This design was run with a modified .lib file in place of the original IHP SG13G2 PDK's. Gate delays, capacitances and power were changed (see the excerpt below), so these are not the results of the original IHP SG13G2. The PDK's .lef, .gds and wire RC files are unchanged.

===== config.mk =====
export PLATFORM = ihp-sg13g2
export DESIGN_NAME = obstacle_scheduler
export DESIGN_NICKNAME = d
export VERILOG_FILES = /design/src/rtl/obstacle_scheduler.sv
export SDC_FILE = /design/constraint.sdc
export NUM_CORES = 1
export LEC_CHECK = 0
export BUFFER_PORTS_ARGS = -buffer_cell sg13g2_buf_4
export CORE_UTILIZATION = 40
export CTS_CLUSTER_DIAMETER = 200
export CTS_CLUSTER_SIZE = 4
export DETAILED_ROUTE_END_ITERATION = 10
export HOLD_SLACK_MARGIN = 0.02
export LIB_FILES = /design/modified/sg13g2_stdcell_typ_1p20V_25C.lib
export SYNTH_ARGS = -nofsm -noshare
export SYNTH_HDL_FRONTEND = slang
export SYNTH_SLANG_ARGS = --single-unit

===== constraint.sdc =====
create_clock -name CLK -period 2.5 [get_ports CLK]
set_input_delay 0.125 -clock CLK [delete_from_list [all_inputs] [get_ports CLK]]
set_output_delay 0.125 -clock CLK [all_outputs]
set_load 0.05 [all_outputs]

===== src/rtl/obstacle_scheduler.sv =====
// Obstacle slot scheduler for a side-scroller: per-frame scroll/retire of NSLOT
// obstacles, cooldown-gated spawning, speed ramp and a registered pixel overlay.
module obstacle_scheduler #(
  parameter int CIDXW     = 3,
  parameter int CORDW     = 10,
  parameter int NSLOT     = 4,
  parameter int SPAWN_GAP = 48,
  parameter int OBS_W     = 16,
  parameter int OBS_H     = 16
) (
  input  logic             CLK,
  input  logic             RESET,
  input  logic             frame_tick,
  input  logic             game_run,
  input  logic             game_clear,
  input  logic [12:0]      rand_val,
  input  logic [CORDW-1:0] hc,
  input  logic [CORDW-1:0] vc,
  output logic [CIDXW:0]   obstacle_pix,
  output logic [2:0]       speed_level,
  output logic [7:0]       pass_count,
  output logic [NSLOT-1:0] active_mask
);

  localparam int IW = (NSLOT > 1) ? $clog2(NSLOT) : 1;
  localparam int CW = CORDW + 1;
  localparam logic [CIDXW:0] PIX_ON = {1'b1, {CIDXW{1'b0}}};

  typedef enum logic [1:0] {
    S_IDLE   = 2'd0,
    S_WAIT   = 2'd1,
    S_UPDATE = 2'd2,
    S_SPAWN  = 2'd3
  } state_t;

  state_t                      state_r, state_s;
  logic [IW-1:0]               idx_r;
  logic [NSLOT-1:0]            valid_r;
  logic [NSLOT-1:0][CORDW-1:0] x_r;
  logic [NSLOT-1:0][1:0]       lane_r;
  logic [7:0]                  cooldown_r;
  logic [2:0]                  speed_r;
  logic [7:0]                  pass_r;
  logic [CIDXW:0]              pix_r;

  logic             upd_en_s, spawn_en_s, free_found_s, hit_s;
  logic [CORDW-1:0] step_s, retire_lim_s;
  logic [7:0]       thresh_s, cool_inc_s, pass_inc_s;
  logic [IW-1:0]    free_idx_s;
  logic [1:0]       spawn_lane_s;

  function automatic logic [CORDW-1:0] lane_top(input logic [1:0] lane);
    case (lane)
      2'd1:    lane_top = CORDW'(160);
      2'd2:    lane_top = CORDW'(200);
      2'd3:    lane_top = CORDW'(250);
      default: lane_top = '0;
    endcase
  endfunction

  assign step_s       = CORDW'(speed_r) + CORDW'(1'b1);
  assign retire_lim_s = CORDW'(8'd170) + step_s;
  assign thresh_s     = 8'(SPAWN_GAP) - {3'b000, speed_r, 2'b00};
  assign cool_inc_s   = (cooldown_r == 8'hFF) ? 8'hFF : cooldown_r + 8'd1;
  assign pass_inc_s   = pass_r + 8'd1;
  assign free_found_s = ~&valid_r;
  assign spawn_lane_s = 2'(rand_val % 13'd3) + 2'd1;

  // Lowest-index free slot (descending scan so the lowest index wins)
  always_comb begin
    free_idx_s = '0;
    for (int i = NSLOT - 1; i >= 0; i--) begin
      free_idx_s = valid_r[i] ? free_idx_s : IW'(i);
    end
  end

  // Does any valid slot cover the current beam position
  always_comb begin
    hit_s = 1'b0;
    for (int i = 0; i < NSLOT; i++) begin
      hit_s = hit_s | (valid_r[i]
        && ({1'b0, hc} >= {1'b0, x_r[i]})
        && ({1'b0, hc} <= {1'b0, x_r[i]} + CW'(OBS_W - 1))
        && ({1'b0, vc} >= {1'b0, lane_top(lane_r[i])})
        && ({1'b0, vc} <= {1'b0, lane_top(lane_r[i])} + CW'(OBS_H - 1)));
    end
  end

  // FSM state register
  always_ff @(posedge CLK or negedge RESET) begin
    if (!RESET) state_r <= S_IDLE;
    else        state_r <= state_s;
  end

  // FSM next state: clear and pause override everything
  always_comb begin
    state_s = state_r;
    if (game_clear || !game_run) begin
      state_s = S_IDLE;
    end else begin
      case (state_r)
        S_IDLE:   state_s = S_WAIT;
        S_WAIT:   state_s = frame_tick ? S_UPDATE : S_WAIT;
        S_UPDATE: state_s = (idx_r == IW'(NSLOT - 1)) ? S_SPAWN : S_UPDATE;
        S_SPAWN:  state_s = S_WAIT;
        default:  state_s = S_IDLE;
      endcase
    end
  end

  // FSM outputs: datapath enables, frozen while paused or clearing
  always_comb begin
    upd_en_s   = 1'b0;
    spawn_en_s = 1'b0;
    if (game_run && !game_clear) begin
      case (state_r)
        S_UPDATE: upd_en_s   = 1'b1;
        S_SPAWN:  spawn_en_s = 1'b1;
        default: begin
          upd_en_s   = 1'b0;
          spawn_en_s = 1'b0;
        end
      endcase
    end else begin
      upd_en_s   = 1'b0;
      spawn_en_s = 1'b0;
    end
  end

  // Slot table, cooldown, pass counter and speed ramp
  always_ff @(posedge CLK or negedge RESET) begin
    if (!RESET) begin
      valid_r    <= '0;
      x_r        <= '0;
      lane_r     <= '0;
      idx_r      <= '0;
      cooldown_r <= 8'd0;
      speed_r    <= 3'd0;
      pass_r     <= 8'd0;
    end else if (game_clear) begin
      valid_r    <= '0;
      x_r        <= '0;
      lane_r     <= '0;
      idx_r      <= '0;
      cooldown_r <= 8'd0;
      speed_r    <= 3'd0;
      pass_r     <= 8'd0;
    end else begin
      if (upd_en_s) begin
        idx_r <= (idx_r == IW'(NSLOT - 1)) ? '0 : idx_r + IW'(1);
        if (valid_r[idx_r]) begin
          if (x_r[idx_r] < retire_lim_s) begin
            valid_r[idx_r] <= 1'b0;
            pass_r         <= pass_inc_s;
            if ((pass_inc_s[2:0] == 3'd0) && (speed_r != 3'd7)) speed_r <= speed_r + 3'd1;
          end else begin
            x_r[idx_r] <= x_r[idx_r] - step_s;
          end
        end
      end else begin
        idx_r <= '0;
      end
      // A blocked spawn parks the cooldown at threshold so it retries every frame
      if (spawn_en_s) begin
        if ((cool_inc_s >= thresh_s) && free_found_s) begin
          valid_r[free_idx_s] <= 1'b1;
          x_r[free_idx_s]     <= CORDW'(750);
          lane_r[free_idx_s]  <= spawn_lane_s;
          cooldown_r          <= 8'd0;
        end else if ((cool_inc_s >= thresh_s) && (cooldown_r >= thresh_s)) begin
          cooldown_r <= cooldown_r;
        end else begin
          cooldown_r <= cool_inc_s;
        end
      end
    end
  end

  // Registered pixel colour
  always_ff @(posedge CLK or negedge RESET) begin
    if (!RESET) pix_r <= '0;
    else        pix_r <= (game_run && hit_s) ? PIX_ON : '0;
  end

  assign obstacle_pix = pix_r;
  assign speed_level  = speed_r;
  assign pass_count   = pass_r;
  assign active_mask  = valid_r;

endmodule

===== ihp-sg13g2_excerpts/config.mk =====
# Excerpt of ihp-sg13g2/config.mk
# A value set with ?= is a default, which the design's own settings replace.
export DONT_USE_CELLS += \
sg13g2_lgcp_1 \
sg13g2_sighold \
sg13g2_slgcp_1 \
sg13g2_dfrbp_2
export IO_PLACER_V ?= Metal2
export IO_PLACER_H ?= Metal3
export CORE_MARGIN ?= 17.5
export PLACE_DENSITY ?= 0.65
export MIN_ROUTING_LAYER    ?= Metal2
export MAX_ROUTING_LAYER    ?= Metal5

===== ihp-sg13g2_excerpts/tech.lef =====
# Excerpt of ihp-sg13g2/lef/sg13g2_tech.lef
LAYER Metal1
  TYPE ROUTING ;
  DIRECTION HORIZONTAL ;
  PITCH 0.42 ;
  WIDTH 0.16 ;
END Metal1
LAYER Metal2
  TYPE ROUTING ;
  DIRECTION VERTICAL ;
  PITCH 0.48 ;
  WIDTH 0.20 ;
END Metal2
LAYER Metal3
  TYPE ROUTING ;
  DIRECTION HORIZONTAL ;
  PITCH 0.42 ;
  WIDTH 0.20 ;
END Metal3
LAYER Metal4
  TYPE ROUTING ;
  DIRECTION VERTICAL ;
  PITCH 0.48 ;
  WIDTH 0.20 ;
END Metal4
LAYER Metal5
  TYPE ROUTING ;
  DIRECTION HORIZONTAL ;
  PITCH 0.42 ;
  WIDTH 0.20 ;
END Metal5
# Excerpt of ihp-sg13g2/lef/sg13g2_stdcell.lef
SITE CoreSite
  CLASS CORE ;
  SIZE 0.48 BY 3.78 ;
END CoreSite

===== ihp-sg13g2_excerpts/setRC.tcl =====
# Excerpt of ihp-sg13g2/setRC.tcl
# Resistance in kohm and capacitance in pF, per um of wire. Final timing uses extracted values instead.
set_layer_rc -layer Metal2 -resistance 2.53519E-03 -capacitance 1.69121E-04
set_layer_rc -layer Metal3 -resistance 1.54329E-03 -capacitance 1.82832E-04
set_layer_rc -layer Metal4 -resistance 6.31424E-04 -capacitance 1.66454E-04
set_layer_rc -layer Metal5 -resistance 6.84051E-04 -capacitance 8.57431E-05
set_wire_rc -signal -resistance 2.07259E-03 -capacitance 1.73072E-04
set_wire_rc -clock -resistance 2.48603E-03 -capacitance 1.44812E-04

===== ihp-sg13g2_excerpts/modified/cells.lib =====
/* modified .lib (not the original values) */
/* An excerpt, not the whole library; the values are the modified ones that the flow read. It holds,
   for a selection of cell families, the type with the most instances after synthesis of the first
   run. Some cells of the worst setup path after synthesis of the first run are included. Some of
   that path's arcs have their delay table, with only the index points near the path's slews and
   loads. Of an arc's conditions, only those that set its delay on the path are kept. The other
   tables are samples, cut to their first index points. Other cells, attributes and tables are
   omitted. */
/* /design/modified/sg13g2_stdcell_typ_1p20V_25C.lib (modified) */
library (sg13g2_stdcell_typ_1p20V_25C) {
  delay_model : table_lookup;
  capacitive_load_unit (1,pf);
  leakage_power_unit : "1pW";
  time_unit : "1ns";
  voltage_unit : "1V";
  input_threshold_pct_fall : 50;
  input_threshold_pct_rise : 50;
  nom_voltage : 1.2;
  output_threshold_pct_fall : 50;
  output_threshold_pct_rise : 50;
  slew_lower_threshold_pct_fall : 20;
  slew_lower_threshold_pct_rise : 20;
  slew_upper_threshold_pct_fall : 80;
  slew_upper_threshold_pct_rise : 80;
  power_lut_template (POWER_7x7ds1) {
    variable_1 : input_transition_time;
    variable_2 : total_output_net_capacitance;
  }
  lu_table_template (TIMING_DELAY_7x7ds1) {
    variable_1 : input_net_transition;
    variable_2 : total_output_net_capacitance;
  }
  power_lut_template (passive_POWER_7x1ds1) {
    variable_1 : input_transition_time;
  }
  cell (sg13g2_a21oi_1) {
    area : 9.072;
    cell_leakage_power : 57.2385;
    pin (Y) {
      direction : "output";
      function : "!((A1*A2)+B1)";
      internal_power () {
        related_pin : "B1";
        rise_power (POWER_7x7ds1) {
          index_1 ("0.0186, 0.0966");
          index_2 ("0.001, 0.0234, 0.039");
          values ( \
            "0.0015213, 0.00182483, 0.00179683", \
            "0.00148097, 0.00165601, 0.00168859" \
          );
        }
      }
    }
    pin (A1) {
      direction : "input";
      capacitance : 0.00310434;
      rise_capacitance : 0.0030755;
      fall_capacitance : 0.00313318;
    }
    pin (A2) {
      direction : "input";
      capacitance : 0.00314097;
      rise_capacitance : 0.00318869;
      fall_capacitance : 0.00309325;
    }
    pin (B1) {
      direction : "input";
      capacitance : 0.00296464;
      rise_capacitance : 0.00303726;
      fall_capacitance : 0.00289202;
    }
  }
  cell (sg13g2_a22oi_1) {
    area : 10.8486;
    pin (Y) {
      direction : "output";
      function : "!((A1*A2)+(B1*B2))";
      timing () {
        related_pin : "B1";
        timing_sense : negative_unate;
        timing_type : combinational;
        when : "(A1 * !A2)";
        cell_rise (TIMING_DELAY_7x7ds1) {
          index_1 ("0.0966, 0.174, 0.3294");
          index_2 ("0.001, 0.0234");
          values ( \
            "0.120003, 0.308561", \
            "0.148581, 0.355699", \
            "0.188238, 0.439925" \
          );
        }
      }
    }
    pin (A1) {
      direction : "input";
      capacitance : 0.00319672;
      rise_capacitance : 0.00317299;
      fall_capacitance : 0.00322045;
    }
    pin (A2) {
      direction : "input";
      capacitance : 0.00318856;
      rise_capacitance : 0.00324147;
      fall_capacitance : 0.00313566;
    }
    pin (B1) {
      direction : "input";
      capacitance : 0.00312901;
      rise_capacitance : 0.0032703;
      fall_capacitance : 0.00298772;
    }
    pin (B2) {
      direction : "input";
      capacitance : 0.00310585;
      rise_capacitance : 0.00317115;
      fall_capacitance : 0.00304056;
    }
  }
  cell (sg13g2_and2_1) {
    area : 9.072;
    cell_leakage_power : 140.362;
    pin (X) {
      direction : "output";
      function : "(A*B)";
      timing () {
        related_pin : "A";
        timing_sense : positive_unate;
        timing_type : combinational;
        cell_rise (TIMING_DELAY_7x7ds1) {
          index_1 ("0.174, 0.3294");
          index_2 ("0.001, 0.0234");
          values ( \
            "0.106454, 0.169274", \
            "0.133025, 0.198441" \
          );
        }
      }
    }
    pin (A) {
      direction : "input";
      capacitance : 0.00233916;
      rise_capacitance : 0.00234082;
      fall_capacitance : 0.00233748;
    }
    pin (B) {
      direction : "input";
      capacitance : 0.00233323;
      rise_capacitance : 0.00238234;
      fall_capacitance : 0.00228412;
    }
  }
  cell (sg13g2_buf_1) {
    area : 7.2576;
    cell_leakage_power : 59.5712;
    pin (X) {
      direction : "output";
      function : "A";
    }
    pin (A) {
      direction : "input";
      capacitance : 0.00212759;
      rise_capacitance : 0.00215517;
      fall_capacitance : 0.00210001;
    }
  }
  cell (sg13g2_buf_16) {
    area : 45.36;
    pin (X) {
      direction : "output";
      function : "A";
      timing () {
        related_pin : "A";
        timing_sense : positive_unate;
        timing_type : combinational;
        cell_rise (TIMING_DELAY_7x7ds1) {
          index_1 ("0.0966, 0.174");
          index_2 ("0.001, 0.3744");
          values ( \
            "0.0964183, 0.173839", \
            "0.121567, 0.201064" \
          );
        }
      }
    }
    pin (A) {
      direction : "input";
      capacitance : 0.0160269;
      rise_capacitance : 0.0162957;
      fall_capacitance : 0.0157582;
    }
  }
  cell (sg13g2_dfrbpq_1) {
    area : 48.9888;
    cell_leakage_power : 326.73;
    pin (Q) {
      direction : "output";
      function : "IQ";
      timing () {
        related_pin : "CLK";
        timing_sense : non_unate;
        timing_type : rising_edge;
        cell_rise (TIMING_DELAY_7x7ds1) {
          index_1 ("0.0186, 0.0966, 0.174");
          index_2 ("0.001, 0.0234");
          values ( \
            "0.206332, 0.292454", \
            "0.255926, 0.342807", \
            "0.289809, 0.37653" \
          );
        }
      }
    }
    pin (CLK) {
      direction : "input";
      capacitance : 0.00293586;
      rise_capacitance : 0.00314751;
      fall_capacitance : 0.00268893;
      internal_power () {
        rise_power (passive_POWER_7x1ds1) {
          index_1 ("0.0186, 0.0966");
          values ( \
            "0.00817463, 0.00788877" \
          );
        }
      }
    }
    pin (D) {
      direction : "input";
      capacitance : 0.0015048;
      rise_capacitance : 0.0014941;
      fall_capacitance : 0.0015155;
    }
    pin (RESET_B) {
      direction : "input";
      capacitance : 0.00539186;
      rise_capacitance : 0.00540239;
      fall_capacitance : 0.00538308;
    }
    ff (IQ,IQN) {
      clear : "RESET_B'";
      clocked_on : "CLK";
      next_state : "D";
    }
  }
  cell (sg13g2_inv_1) {
    area : 5.4432;
    cell_leakage_power : 44.1022;
    pin (Y) {
      direction : "output";
      function : "!(A)";
      timing () {
        related_pin : "A";
        timing_sense : negative_unate;
        timing_type : combinational;
        cell_rise (TIMING_DELAY_7x7ds1) {
          index_1 ("0.0186, 0.0966, 0.174");
          index_2 ("0.001, 0.0234");
          values ( \
            "0.01748, 0.0721624", \
            "0.0338584, 0.108272", \
            "0.0420404, 0.136876" \
          );
        }
      }
    }
    pin (A) {
      direction : "input";
      capacitance : 0.00369901;
      rise_capacitance : 0.00376577;
      fall_capacitance : 0.00363227;
    }
  }
  cell (sg13g2_mux2_1) {
    area : 18.144;
    cell_leakage_power : 197.071;
    pin (X) {
      direction : "output";
      function : "(!S*A0)+(S*A1)";
    }
    pin (A0) {
      direction : "input";
      capacitance : 0.00339227;
      rise_capacitance : 0.00344407;
      fall_capacitance : 0.00334046;
    }
    pin (A1) {
      direction : "input";
      capacitance : 0.00351922;
      rise_capacitance : 0.00357082;
      fall_capacitance : 0.00346763;
    }
    pin (S) {
      direction : "input";
      capacitance : 0.00616138;
      rise_capacitance : 0.00621784;
      fall_capacitance : 0.00610492;
    }
  }
  cell (sg13g2_mux4_1) {
    area : 38.1024;
    pin (X) {
      direction : "output";
      function : "(A0*(!S0*!S1))+(A1*(S0*!S1))+(A2*(!S0*S1))+(A3*(S0*S1))";
      timing () {
        related_pin : "S0";
        timing_sense : negative_unate;
        timing_type : combinational;
        when : "(A2 * !A3 * S1)";
        cell_fall (TIMING_DELAY_7x7ds1) {
          index_1 ("0.0186, 0.0966");
          index_2 ("0.001, 0.0234, 0.039");
          values ( \
            "0.294201, 0.416426, 0.477168", \
            "0.353986, 0.475999, 0.536903" \
          );
        }
      }
    }
    pin (A0) {
      direction : "input";
      capacitance : 0.00339453;
      rise_capacitance : 0.00344757;
      fall_capacitance : 0.00334148;
    }
    pin (A1) {
      direction : "input";
      capacitance : 0.00336688;
      rise_capacitance : 0.00341667;
      fall_capacitance : 0.00331711;
    }
    pin (A2) {
      direction : "input";
      capacitance : 0.00339288;
      rise_capacitance : 0.00344382;
      fall_capacitance : 0.00334195;
    }
    pin (A3) {
      direction : "input";
      capacitance : 0.00346823;
      rise_capacitance : 0.00351774;
      fall_capacitance : 0.00341871;
    }
    pin (S0) {
      direction : "input";
      capacitance : 0.0100635;
      rise_capacitance : 0.0119934;
      fall_capacitance : 0.00813362;
    }
    pin (S1) {
      direction : "input";
      capacitance : 0.00612202;
      rise_capacitance : 0.00618943;
      fall_capacitance : 0.00605462;
    }
  }
  cell (sg13g2_nand2_1) {
    area : 7.2576;
    cell_leakage_power : 68.2463;
    pin (Y) {
      direction : "output";
      function : "!(A*B)";
      timing () {
        related_pin : "A";
        timing_sense : negative_unate;
        timing_type : combinational;
        cell_rise (TIMING_DELAY_7x7ds1) {
          index_1 ("0.0186, 0.0966");
          index_2 ("0.001, 0.0234, 0.039");
          values ( \
            "0.0213549, 0.0816487, 0.12229", \
            "0.0410833, 0.121742, 0.163834" \
          );
        }
      }
    }
    pin (A) {
      direction : "input";
      capacitance : 0.00354969;
      rise_capacitance : 0.003601;
      fall_capacitance : 0.00349839;
    }
    pin (B) {
      direction : "input";
      capacitance : 0.00366309;
      rise_capacitance : 0.00380812;
      fall_capacitance : 0.00351805;
    }
  }
  cell (sg13g2_nor2_1) {
    area : 7.2576;
    cell_leakage_power : 63.8511;
    pin (Y) {
      direction : "output";
      function : "!(A+B)";
    }
    pin (A) {
      direction : "input";
      capacitance : 0.00340556;
      rise_capacitance : 0.00337364;
      fall_capacitance : 0.00343748;
    }
    pin (B) {
      direction : "input";
      capacitance : 0.00326935;
      rise_capacitance : 0.0033519;
      fall_capacitance : 0.00318678;
    }
  }
  cell (sg13g2_nor3_2) {
    area : 16.3296;
    pin (Y) {
      direction : "output";
      function : "!(A+B+C)";
      timing () {
        related_pin : "C";
        timing_sense : negative_unate;
        timing_type : combinational;
        cell_fall (TIMING_DELAY_7x7ds1) {
          index_1 ("0.174, 0.3294");
          index_2 ("0.001, 0.0468");
          values ( \
            "0.0837615, 0.240543", \
            "0.104287, 0.320543" \
          );
        }
      }
    }
    pin (A) {
      direction : "input";
      capacitance : 0.00645085;
      rise_capacitance : 0.00637718;
      fall_capacitance : 0.00652453;
    }
    pin (B) {
      direction : "input";
      capacitance : 0.00644202;
      rise_capacitance : 0.00644017;
      fall_capacitance : 0.00644385;
    }
    pin (C) {
      direction : "input";
      capacitance : 0.00624047;
      rise_capacitance : 0.00643233;
      fall_capacitance : 0.0060486;
    }
  }
  cell (sg13g2_o21ai_1) {
    area : 9.072;
    cell_leakage_power : 107.644;
    pin (Y) {
      direction : "output";
      function : "!((A1+A2)*B1)";
      timing () {
        related_pin : "A1";
        timing_sense : negative_unate;
        timing_type : combinational;
        cell_rise (TIMING_DELAY_7x7ds1) {
          index_1 ("0.0186, 0.0966");
          index_2 ("0.001, 0.0234, 0.039");
          values ( \
            "0.0695152, 0.232572, 0.344223", \
            "0.0991622, 0.266273, 0.378219" \
          );
        }
      }
      internal_power () {
        related_pin : "B1";
        rise_power (POWER_7x7ds1) {
          index_1 ("0.0186, 0.0966, 0.174");
          index_2 ("0.001, 0.0234");
          values ( \
            "0.00177792, 0.00231708", \
            "0.00161691, 0.00206929", \
            "0.00177258, 0.00191743" \
          );
        }
      }
    }
    pin (A1) {
      direction : "input";
      capacitance : 0.00380985;
      rise_capacitance : 0.00391452;
      fall_capacitance : 0.00370518;
    }
    pin (A2) {
      direction : "input";
      capacitance : 0.00377488;
      rise_capacitance : 0.00398612;
      fall_capacitance : 0.00356364;
    }
    pin (B1) {
      direction : "input";
      capacitance : 0.00362688;
      rise_capacitance : 0.00372857;
      fall_capacitance : 0.00352519;
    }
  }
  cell (sg13g2_or2_1) {
    area : 9.072;
    cell_leakage_power : 110.299;
    pin (X) {
      direction : "output";
      function : "(A+B)";
      timing () {
        related_pin : "A";
        timing_sense : positive_unate;
        timing_type : combinational;
        cell_rise (TIMING_DELAY_7x7ds1) {
          index_1 ("0.0186, 0.0966, 0.174");
          index_2 ("0.001, 0.0234");
          values ( \
            "0.0496027, 0.10766", \
            "0.0823068, 0.140825", \
            "0.103397, 0.16268" \
          );
        }
      }
    }
    pin (A) {
      direction : "input";
      capacitance : 0.00274031;
      rise_capacitance : 0.00272982;
      fall_capacitance : 0.00275079;
    }
    pin (B) {
      direction : "input";
      capacitance : 0.0025498;
      rise_capacitance : 0.00260735;
      fall_capacitance : 0.00249225;
    }
  }
  cell (sg13g2_tielo) {
    area : 7.2576;
    cell_leakage_power : 57.848;
    pin (L_LO) {
      direction : "output";
      function : "0";
    }
  }
  cell (sg13g2_xnor2_1) {
    area : 14.5152;
    cell_leakage_power : 109.07;
    pin (Y) {
      direction : "output";
      function : "!(A^B)";
      timing () {
        related_pin : "B";
        timing_sense : non_unate;
        timing_type : combinational;
        cell_rise (TIMING_DELAY_7x7ds1) {
          index_1 ("0.0186, 0.0966, 0.174");
          index_2 ("0.001, 0.0234, 0.039");
          values ( \
            "0.0499684, 0.191023, 0.286447", \
            "0.0799654, 0.229196, 0.324928", \
            "0.0987783, 0.265527, 0.362286" \
          );
        }
      }
    }
    pin (A) {
      direction : "input";
      capacitance : 0.00708346;
      rise_capacitance : 0.00712527;
      fall_capacitance : 0.00704164;
    }
    pin (B) {
      direction : "input";
      capacitance : 0.00641127;
      rise_capacitance : 0.00643811;
      fall_capacitance : 0.00638443;
    }
  }
}

Results with the modified .lib:
; Cells and area after synthesis of the first run, for the excerpt's cell types
[synth_cells_by_type]
columns = cell_type, count, area_um2
row1 = o21ai_1, 144, 1306.4
row2 = a21oi_1, 104, 943.5
row3 = nand2_1, 104, 754.8
row4 = buf_1, 101, 733.0
row5 = nor2_1, 96, 696.7
row6 = dfrbpq_1, 76, 3723.1
row7 = inv_1, 57, 310.3
row8 = and2_1, 33, 299.4
row9 = xnor2_1, 28, 406.4
row10 = a22oi_1, 25, 271.2
row11 = mux2_1, 23, 417.3
row12 = or2_1, 21, 190.5
row13 = mux4_1, 11, 419.1
row14 = nor3_2, 2, 32.7
row15 = buf_16, 1, 45.4
row16 = tielo, 1, 7.3
row17 = other types (23), 341, 3754.0
row18 = all cells, 1168, 14311.0

; Cell delays on the worst setup path before layout of the first run
; OpenSTA, ideal clock, no wires.
[synth_path_start]
kind = flip-flop to flip-flop
launch_clock_arrival_ns = 0.0000
[synth_arcs]
columns = cell_type, pins, edge_in_out, in_slew_ns, load_pF, arc_delay_ns, t_out_ns
row1 = dfrbpq_1, CLK to Q, rise to rise, 0.0000, 0.0163, 0.2532, 0.2532
row2 = buf_16, A to X, rise to rise, 0.1001, 0.0865, 0.1153, 0.3685
row3 = mux4_1, S0 to X, rise to fall, 0.0396, 0.0207, 0.4176, 0.7860
row4 = a22oi_1, B1 to Y, fall to rise, 0.1396, 0.0098, 0.2139, 0.9999
row5 = nor3_2, C to Y, rise to fall, 0.1849, 0.0123, 0.1251, 1.1250
row6 = nor4_2, D to Y, fall to rise, 0.0921, 0.0114, 0.2282, 1.3532
row7 = and2_1, A to X, rise to rise, 0.2544, 0.0095, 0.1445, 1.4977
row8 = nor2b_2, B_N to Y, rise to rise, 0.0518, 0.0095, 0.1845, 1.6822
row9 = nor2b_2, B_N to Y, rise to rise, 0.1156, 0.0064, 0.2139, 1.8962
row10 = xnor2_1, B to Y, rise to rise, 0.0952, 0.0124, 0.1550, 2.0512
row11 = nor2b_2, B_N to Y, rise to rise, 0.1464, 0.0034, 0.2154, 2.2666
row12 = nor3_1, B to Y, rise to fall, 0.0572, 0.0015, 0.0657, 2.3322
[synth_path_end]
arrival_time_ns = 2.3322
required_ns = 2.3206
path_slack_ns = -0.0116

Results with the modified .lib:
==> results.yml, run 1 <==
status:
  status: "complete, but fails checks"
  violations: "fanout limit, setup timing"
job:
  maxCapViolations: 0
global_route:
  track_usage_pct: 8.537
  overflow: 0
  grt_pass1_wl_mm: 52.26
  grt_pass1_vias: 8302
  antenna_found_initial: 0
  grt_start_max_net_pins: 17
final_layout:
  final_common_cell: "buf_1"
  syn_to_final_growth_pct: 17.09
  antenna_cells: 0
  instances_no_fill: 1340
  drive_above_1_share_pct: 11.64
  fin_nets: 1376
  final_cell_mix: "185 x buf_1, 144 x o21ai_1, 103 x nand2_1"
power:
  leakage_nw: 1138
  switching_share_pct: 23.43
  finalPower_mw: 2.776
  intPower_mw: 2.125
  p_switching_mw: 0.6506
  vdd_drop_max_uv: 2824
  p_comb_share_pct: 12.6
  seq_power_share_pct: 44.5
  pwr-share-clk_pct: 43.0
  p_per_area_nw_per_um2: 165.7
drt:
  ant_nets: 0
  wirelength_mm: 33.05
  drt_iter0_markers: 547
  avgViaCountPerCell: 6.498
  wl_per_cell_um: 24.66
  dr.pass1.iters: 5
  drc: 0
  vias: 8707
floorplanning:
  tapCellCount: 0
  rows: 49
  die_w_um: 224.2
  fp.coreArea_sq_um: 34940
  initial_utilization_pct: 40.96
  fp.dieH_um: 224.2
  dieArea_sq_um: 50250
  io_pins: 57
timing:
  fin_crit_sh_pct: 101.0
  drv_fanout: 1
  tightest_slew_ps: 488.0
  hold_viol: 0
  finalMaxSlewViolations: 0
  fin_skew_ps: 5.756
  worst_slack_ps: -24.31
  min_period_ps: 2524
  max_slew_margin_pct: 80.54
  rsz0062_at_grt: "yes"
  setup_violations: 3
  max_freq_mhz: 396.1
clock_tree:
  cts_tree: "built"
  clk_pin_slew_ps: 30
  clkSinkCount: 76
  clock_latency_ps: 300
  cts-root-buf: "buf_8"
  clock_path_buffers: 2
  cts_buffers: 17
  cts_max_level: 4
worst_setup_path:
  rrSetupSlack_ps: -20
  slowest_delay_ps: 370
  crit_family: "simple AND/OR/NAND/NOR gates"
  critPathMaxFanout: 5
  cp_data_arrival_time_ps: 2650
  worstSetupStartpointType: "register"
  cp_cell_sequence: "buf_8, mux4_1, buf_2, nor2_2, nand2_1, a221oi_1, o21ai_1, buf_1, nor3_2, and3_2, buf_2, buf_8, nand3_1, o21ai_1, nor2_1"
  cp_slowest_cell: "mux4_1"
  crit_buf_inv: 5
  endpoint_kind: "register"
  required_ps: 2620
  worstSetupPathType: "register to register"
synth:
  ys_types: 39
  syn_inst: 1168
  synth.cell_area_sq_um: 14310
  synth_seq_cells: 76
  syn_area_per_cell_sq_um: 12.25
  yosysWarnings: 1
  ys.flop_type: "dfrbpq_1"
  seq_area_frac_synth_pct: 26.02
place:
  placedCellCount: 1281
  io_buffers: 52
  dp_hpwl_mm: 26.20
  gp_routability_congestion: 0.4928
worst_hold_path:
  hp-class: "input pin to register"
-- metal layers --
metal	global-route usage [%]	wire, um	vias up
Metal5	0	0	-
Metal3	13.68	14660	278
Metal4	0	1403	0
Metal2	21.26	16980	3976
Metal1	-	-	4453
-- synthesized netlist by cell type, drive strengths merged, types with 28 or more instances --
cell    number  area, sq um
nor2b       39        372.0
and2        33        299.4
nand3       49        444.5
nand2      105        765.7
nand2b      48        435.5
nor3        34        323.0
nor2       100        740.3
xnor2       28        406.4
buf        132         1116
a221oi      30        435.5
inv         57        310.3
o21ai      144         1306
dfrbpq      76         3723
a21oi      105        958.0
-- stage by stage --
stage	util (%)	TNS (ps)	worst slack [ps]	cell area [sq um]	hold slack, ps
2_1_floorplan	-	0	5.517	14330	228.9
3_3_place_gp	44.31	-38.81	-19.68	15480	320.6
3_5_place_dp	44.31	-292.0	-58.72	15480	324.1
4_1_cts	46.95	-21.08	-16.24	16410	38.95
5_1_grt	47.96	-2196	-181.1	16760	36.76
6_report	47.96	-44.79	-24.31	16760	40.36
-- final timing paths --
path	start	to	cells past startpoint
worst max-delay path	idx_r[1]	speed_level[0]	15
worst min-delay path	game_run	state_r[0]	2
worst max register to register	idx_r[1]	speed_level[0]	15
worst min register to register	cooldown_r[7]	cooldown_r[7]	2
max in group asynchronous	RESET	obstacle_pix[3]	4
min in group asynchronous	RESET	cooldown_r[1]	1
-- worst register-to-register path: cells and delay by family, from the launching register on --
family                 cells  stage delay [ps]
and+or+nand+nor            6              800
buffers and inverters      5              490
AOI/OAI and AO/OA          3              450
muxes                      1              370
DFF                        1              250
-- repair_timing --
item,in CTS,in global routing
endpoints found under the setup margin,12,62
hold buffers,1,0
pin swaps,10,18
setup buffers,12,25
resized for setup,2,34
endpoints found under the hold margin,1,0
-- registers in the layout, summed over array words and instances, names as in the netlist --
name / cells
x_r: 40
cooldown_r: 8
lane_r: 8
pass_count: 8
active_mask: 4
speed_level: 3
idx_r: 2
state_r: 2
obstacle_pix: 1
-- power groups by stage --
stage	logic, mW	clock network (mW)	registers, mW
final	0.349	1.19	1.23
after global routing	0.385	1.26	1.23
after CTS	0.344	1.21	1.23
after detailed placement	0.342	0	1.25
after global placement	0.337	0	1.24
after floorplan	0.227	0	1.24
-- kinds of logic after synthesis --
kind of cell | Yosys count | share of synthesized area [%]
and+or+nand+nor | 512 | 32.20
AOI/OAI and AO/OA | 319 | 22.09
buffers and inverters | 189 | 9.965
xor gates and xnor gates | 35 | 3.550
other | 1 | 0.05071
muxes | 36 | 6.124
DFF | 76 | 26.02
-- layout make-up --
class / instances / area [sq um]
Fill cell: 2161 / 18180
Sequential cell: 76 / 3727
Inverter: 57 / 310.3
Timing Repair Buffer: 281 / 2638
Multi-Input combinational cell: 902 / 9253
Clock buffer: 21 / 807.4
Tie cell: 3 / 21.77
No activity file was read; power rests on OpenSTA's default activity.
==> run 2, diff against run 1 <==
Settings changed: CORE_UTILIZATION 40 to 35.
Results with the modified .lib:
==> run 2 against run 1 <==
  * The flow still finishes with violations (fanout limit, setup timing)
  * Non-clock buffer count is 13 higher
  * Sequential power hardly changed
  * Combinational power is 2% lower
  * Critical path depth is 6 higher
  * Final cell count is 0.97% higher
  * Register-to-register slack worse by 80 ps
  * Largest cell class unchanged
==> results.yml, run 2 (same netlist as run 1, synthesis figures left out) <==
status:
  status: "complete, but fails checks"
  violations: "fanout limit, setup timing"
drt:
  wl_per_cell_um: 25.11
  avgViaCountPerCell: 6.467
  drc: 0
  wirelength_mm: 33.97
  vias: 8750
  ant_nets: 0
  drt_iter0_markers: 685
  dr.pass1.iters: 4
floorplanning:
  fp.dieH_um: 237.2
  dieArea_sq_um: 56270
  io_pins: 57
  initial_utilization_pct: 35.44
  rows: 53
  die_w_um: 237.2
  fp.coreArea_sq_um: 40390
  tapCellCount: 0
worst_setup_path:
  crit_top_cell: "buf_1"
  worstSetupPathType: "register to register"
  crit_family: "buffers and inverters"
  worstSetupStartpointType: "register"
  endpoint_kind: "register"
  cp_cell_sequence: "buf_8, buf_8, mux4_1, nor2_2, buf_1, buf_1, buf_1, buf_1, buf_1, buf_1, buf_1, buf_1, buf_1, buf_1, buf_2, nor2_2, xnor2_1, buf_1, nand2_1, o21ai_1, a21oi_1"
  rr_startpoint: "idx_r[1]"
  slowest_delay_ps: 390
  critPathMaxFanout: 4
  cp_data_arrival_time_ps: 2710
  crit_buf_inv: 14
  required_ps: 2610
  cp_slowest_cell: "mux4_1"
  crit_path_start: "idx_r[1]"
final_layout:
  regArea_sq_um: 3729
  fin_nets: 1389
  final_common_cell: "buf_1"
  nFillCells: 2565
  largest_reg_flops: 40
  multi_input_area_sq_um: 9292
  top_register: "x_r"
  final_cell_mix: "199 x buf_1, 144 x o21ai_1, 100 x a21oi_1"
  drive_above_1_share_pct: 12.27
  stdcell_area_sq_um: 16930
  instances_no_fill: 1353
  antenna_cells: 0
  syn_to_final_growth_pct: 18.29
timing:
  drv_fanout: 1
  min_period_ps: 2601
  setup_violations: 11
  fin_crit_sh_pct: 104.1
  tightest_slew_ps: 455.0
  max_freq_mhz: 384.4
  fin_tns_setup_ps: -623.1
  rsz0062_at_grt: "yes"
  hold_viol: 0
  worst_slack_ps: -101.3
  max_slew_margin_pct: 81.85
  finalMaxSlewViolations: 0
  fin_skew_ps: 9.577
place:
  placedCellCount: 1274
  placed_area_sq_um: 15440
  io_buffers: 52
  dp_hpwl_mm: 26.36
  gp_routability_congestion: 0.4974
clock_tree:
  cts_max_level: 4
  clkSinkCount: 76
  clock_path_buffers: 2
  clock_latency_ps: 300
  cts_buffers: 17
  clk_pin_slew_ps: 30
  cts-root-buf: "buf_8"
  cts_tree: "built"
worst_hold_path:
  hp-class: "input pin to register"
  min_from: "game_clear"
power:
  p_per_area_nw_per_um2: 163.0
  vdd_drop_max_uv: 10510
  leakage_nw: 1473
  finalPower_mw: 2.759
global_route:
  grt_pass1_vias: 8316
  antenna_found_initial: 0
  grt_start_max_net_pins: 17
  track_usage_pct: 7.695
  grt_pass1_wl_mm: 52.31
  overflow: 0
job:
  maxCapViolations: 0
==> run 2: final cells by class <==
cell class | count | share of cell area, %
flip-flops and latches | 76 | 22.02
clock buffers | 21 | 4.769
tie cells | 3 | 0.1286
repair buffers | 294 | 16.36
multi-input cells | 902 | 54.88
inverters | 57 | 1.833
==> run 2: timing repair <==
action                     CTS  global route
gates cloned                 0             0
gates resized for setup      5            48
setup buffers               25            46
pin swaps                    8            36
setup endpoints to repair    9            58
hold buffers                 0             0
==> run 2: path summary, 6_finish.rpt <==
path | depth (start not counted) | slack (ps) | to
worst min-delay path | 2 | 30 | pass_count[4]
worst min register to register | 2 | 430 | cooldown_r[7]
min in group asynchronous | 1 | 80 | state_r[1]
worst max-delay path | 21 | -100 | x_r[12]
max in group asynchronous | 3 | 1790 | lane_r[4]
worst max register to register | 21 | -100 | x_r[12]
==> run 2: report_power, final <==
group / total (mW) / internal [mW] / switching [mW]
registers: 1.23 / 1.23 / 0.00647
clock network: 1.18 / 0.780 / 0.403
logic: 0.341 / 0.111 / 0.230
total: 2.76 / 2.12 / 0.640
==> run 2: per-stage QoR <==
stage	util [%]	setup WS, ps	hold WS [ps]
6_report	41.92	-101.3	33.62
5_1_grt	41.92	-328.1	24.72
4_1_cts	40.75	-3.921	30.37
3_5_place_dp	38.23	-61.54	334.1
3_3_place_gp	38.23	-40.11	332.3
2_1_floorplan	-	5.517	228.9
==> run 2: per-layer routing <==
metal   wire length, um  global-route usage (%)  part of all wire, %
Metal5                8                       0                0.024
Metal4             1353                       0                  4.0
Metal3            14850                   12.31                   44
Metal2            17750                   19.12                   52
==> run 3, diff against run 2 <==
Settings changed: HOLD_SLACK_MARGIN 0.02 to 0.06.
Results with the modified .lib:
==> run 3 against run 2 <==
  * The run still ends with fanout limit, setup timing unresolved
  * Register-to-register slack barely moved
  * Via count fell by 0.24%
  * Clock power barely moved
  * Non-clock buffer count rose by 2
  * Die area did not move
  * Critical path depth did not move
  * Final cell count rose by 0.15%
  * Flip-flop and latch count did not move
  * Wire length barely moved
  * Highest routed layer unchanged
==> results.yml, run 3 (same netlist as run 1, synthesis figures left out) <==
power:
  seq_power_share_pct: 44.7
  p_per_area_nw_per_um2: 162.7
  vdd_drop_max_uv: 10520
  switching_share_pct: 23.17
  intPower_mw: 2.119
  p_switching_mw: 0.6396
  leakage_nw: 1471
  pwr-share-clk_pct: 42.9
  p_comb_share_pct: 12.4
global_route:
  overflow: 0
  track_usage_pct: 7.704
  grt_start_max_net_pins: 17
  grt_pass1_vias: 8322
  antenna_found_initial: 0
  grt_pass1_wl_mm: 52.37
place:
  dp_hpwl_mm: 26.36
  gp_routability_congestion: 0.4974
  io_buffers: 52
  placedCellCount: 1274
floorplanning:
  fp.dieH_um: 237.2
  die_w_um: 237.2
  tapCellCount: 0
  initial_utilization_pct: 35.44
  fp.coreArea_sq_um: 40390
  io_pins: 57
  dieArea_sq_um: 56270
  rows: 53
final_layout:
  drive_above_1_share_pct: 12.25
  fin_nets: 1391
  final_util_pct: 42.00
  instances_no_fill: 1355
  final_cell_mix: "199 x buf_1, 144 x o21ai_1, 100 x a21oi_1"
  syn_to_final_growth_pct: 18.52
  top_register: "x_r"
  largest_reg_flops: 40
  antenna_cells: 0
  final_common_cell: "buf_1"
clock_tree:
  cts_tree: "built"
  clk_pin_slew_ps: 30
  clkSinkCount: 76
  cts-root-buf: "buf_8"
  clock_path_buffers: 2
  cts_buffers: 17
  clock_latency_ps: 300
  cts_max_level: 4
timing:
  fin_crit_sh_pct: 103.6
  rsz0062_at_grt: "yes"
  drv_fanout: 1
  fin_skew_ps: 10.12
  worst_slack_ps: -90.15
  tightest_slew_ps: 458.7
  min_period_ps: 2590
  hold_viol: 0
  setup_violations: 11
  max_slew_margin_pct: 81.71
  finalMaxSlewViolations: 0
  max_freq_mhz: 386.1
drt:
  drc: 0
  vias: 8729
  dr.pass1.iters: 5
  drt_iter0_markers: 739
  wirelength_mm: 33.98
  avgViaCountPerCell: 6.442
  ant_nets: 0
  wl_per_cell_um: 25.07
status:
  status: "complete, but fails checks"
  violations: "fanout limit, setup timing"
worst_setup_path:
  rrSetupSlack_ps: -90
  worstSetupStartpointType: "register"
  cp_data_arrival_time_ps: 2700
  worstSetupPathType: "register to register"
  endpoint_kind: "register"
  required_ps: 2610
  critPathMaxFanout: 4
worst_hold_path:
  hp-class: "input pin to register"
job:
  maxCapViolations: 0
## run 3: cell count changes in the layout (fill, tap and decap cells not counted), sizes merged
cell	delta
dlygate4sd3	+2
## run 3: final cells by class
class                   count  area [sq um]
fillers                  2564         23430
multi-input cells         902          9292
flip-flops and latches     76          3729
repair buffers            296          2803
clock buffers              21         807.4
inverters                  57         310.3
tie cells                   3         21.77
## run 3: repair_timing
action / CTS / global route
setup endpoints to repair: 9 / 58
hold buffers: 2 / 0
resized for setup: 5 / 48
setup buffers: 25 / 46
pin swaps: 8 / 36
endpoints found under the hold margin: 6 / 0
## run 3: power groups by stage
stage	combinational [mW]	clock, mW	sequential, mW
global placement	0.331	0	1.24
CTS	0.339	1.20	1.23
global route	0.378	1.24	1.23
detailed placement	0.336	0	1.25
finish	0.343	1.18	1.23
floorplan	0.227	0	1.24
## run 3: worst paths after layout
path | depth (start not counted) | from | to
worst min-delay path | 3 | frame_tick | state_r[1]
worst max register to register | 21 | idx_r[1] | x_r[12]
worst min register to register | 2 | cooldown_r[7] | cooldown_r[7]
min in group asynchronous | 1 | RESET | state_r[1]
max in group asynchronous | 3 | RESET | lane_r[4]
worst max-delay path | 21 | idx_r[1] | x_r[12]
## run 3: layer usage
| metal | vias to the layer above | wire length [um] | track usage, % |
|---|---|---|---|
| Metal5 | - | 4 | 0 |
| Metal4 | 2 | 1281 | 0 |
| Metal3 | 260 | 14860 | 12.31 |
| Metal2 | 3971 | 17840 | 19.17 |
| Metal1 | 4496 | - | - |
## run 3: metrics by stage
| step | cell area [sq um] | total power, mW | hold WS (ps) | TNS [ps] | worst slack, ps |
|---|---|---|---|---|---|
| 2_1_floorplan | 14330 | 1.471 | 228.9 | 0 | 5.517 |
| 3_3_place_gp | 15440 | 1.575 | 332.3 | -103.0 | -40.11 |
| 3_5_place_dp | 15440 | 1.581 | 334.1 | -204.6 | -61.54 |
| 4_1_cts | 16490 | 2.771 | 77.23 | -5.431 | -3.921 |
| 5_1_grt | 16960 | 2.854 | 76.74 | -3840 | -328.1 |
| 6_report | 16960 | 2.760 | 74.95 | -566.9 | -90.15 |
## run 3: critical path: stages (launching register included)
cell and delay, ps:
dfrbpq_2 250, buf_8 100, buf_8 80, mux4_1 390, nor2_2 170, buf_1 110, buf_1 80, buf_1 80
buf_1 80, buf_1 70, buf_1 60, buf_1 60, buf_1 70, buf_1 80, buf_1 90, buf_2 90
nor2_2 60, xnor2_1 170, buf_1 120, nand2_1 50, o21ai_1 50, a21oi_1 110
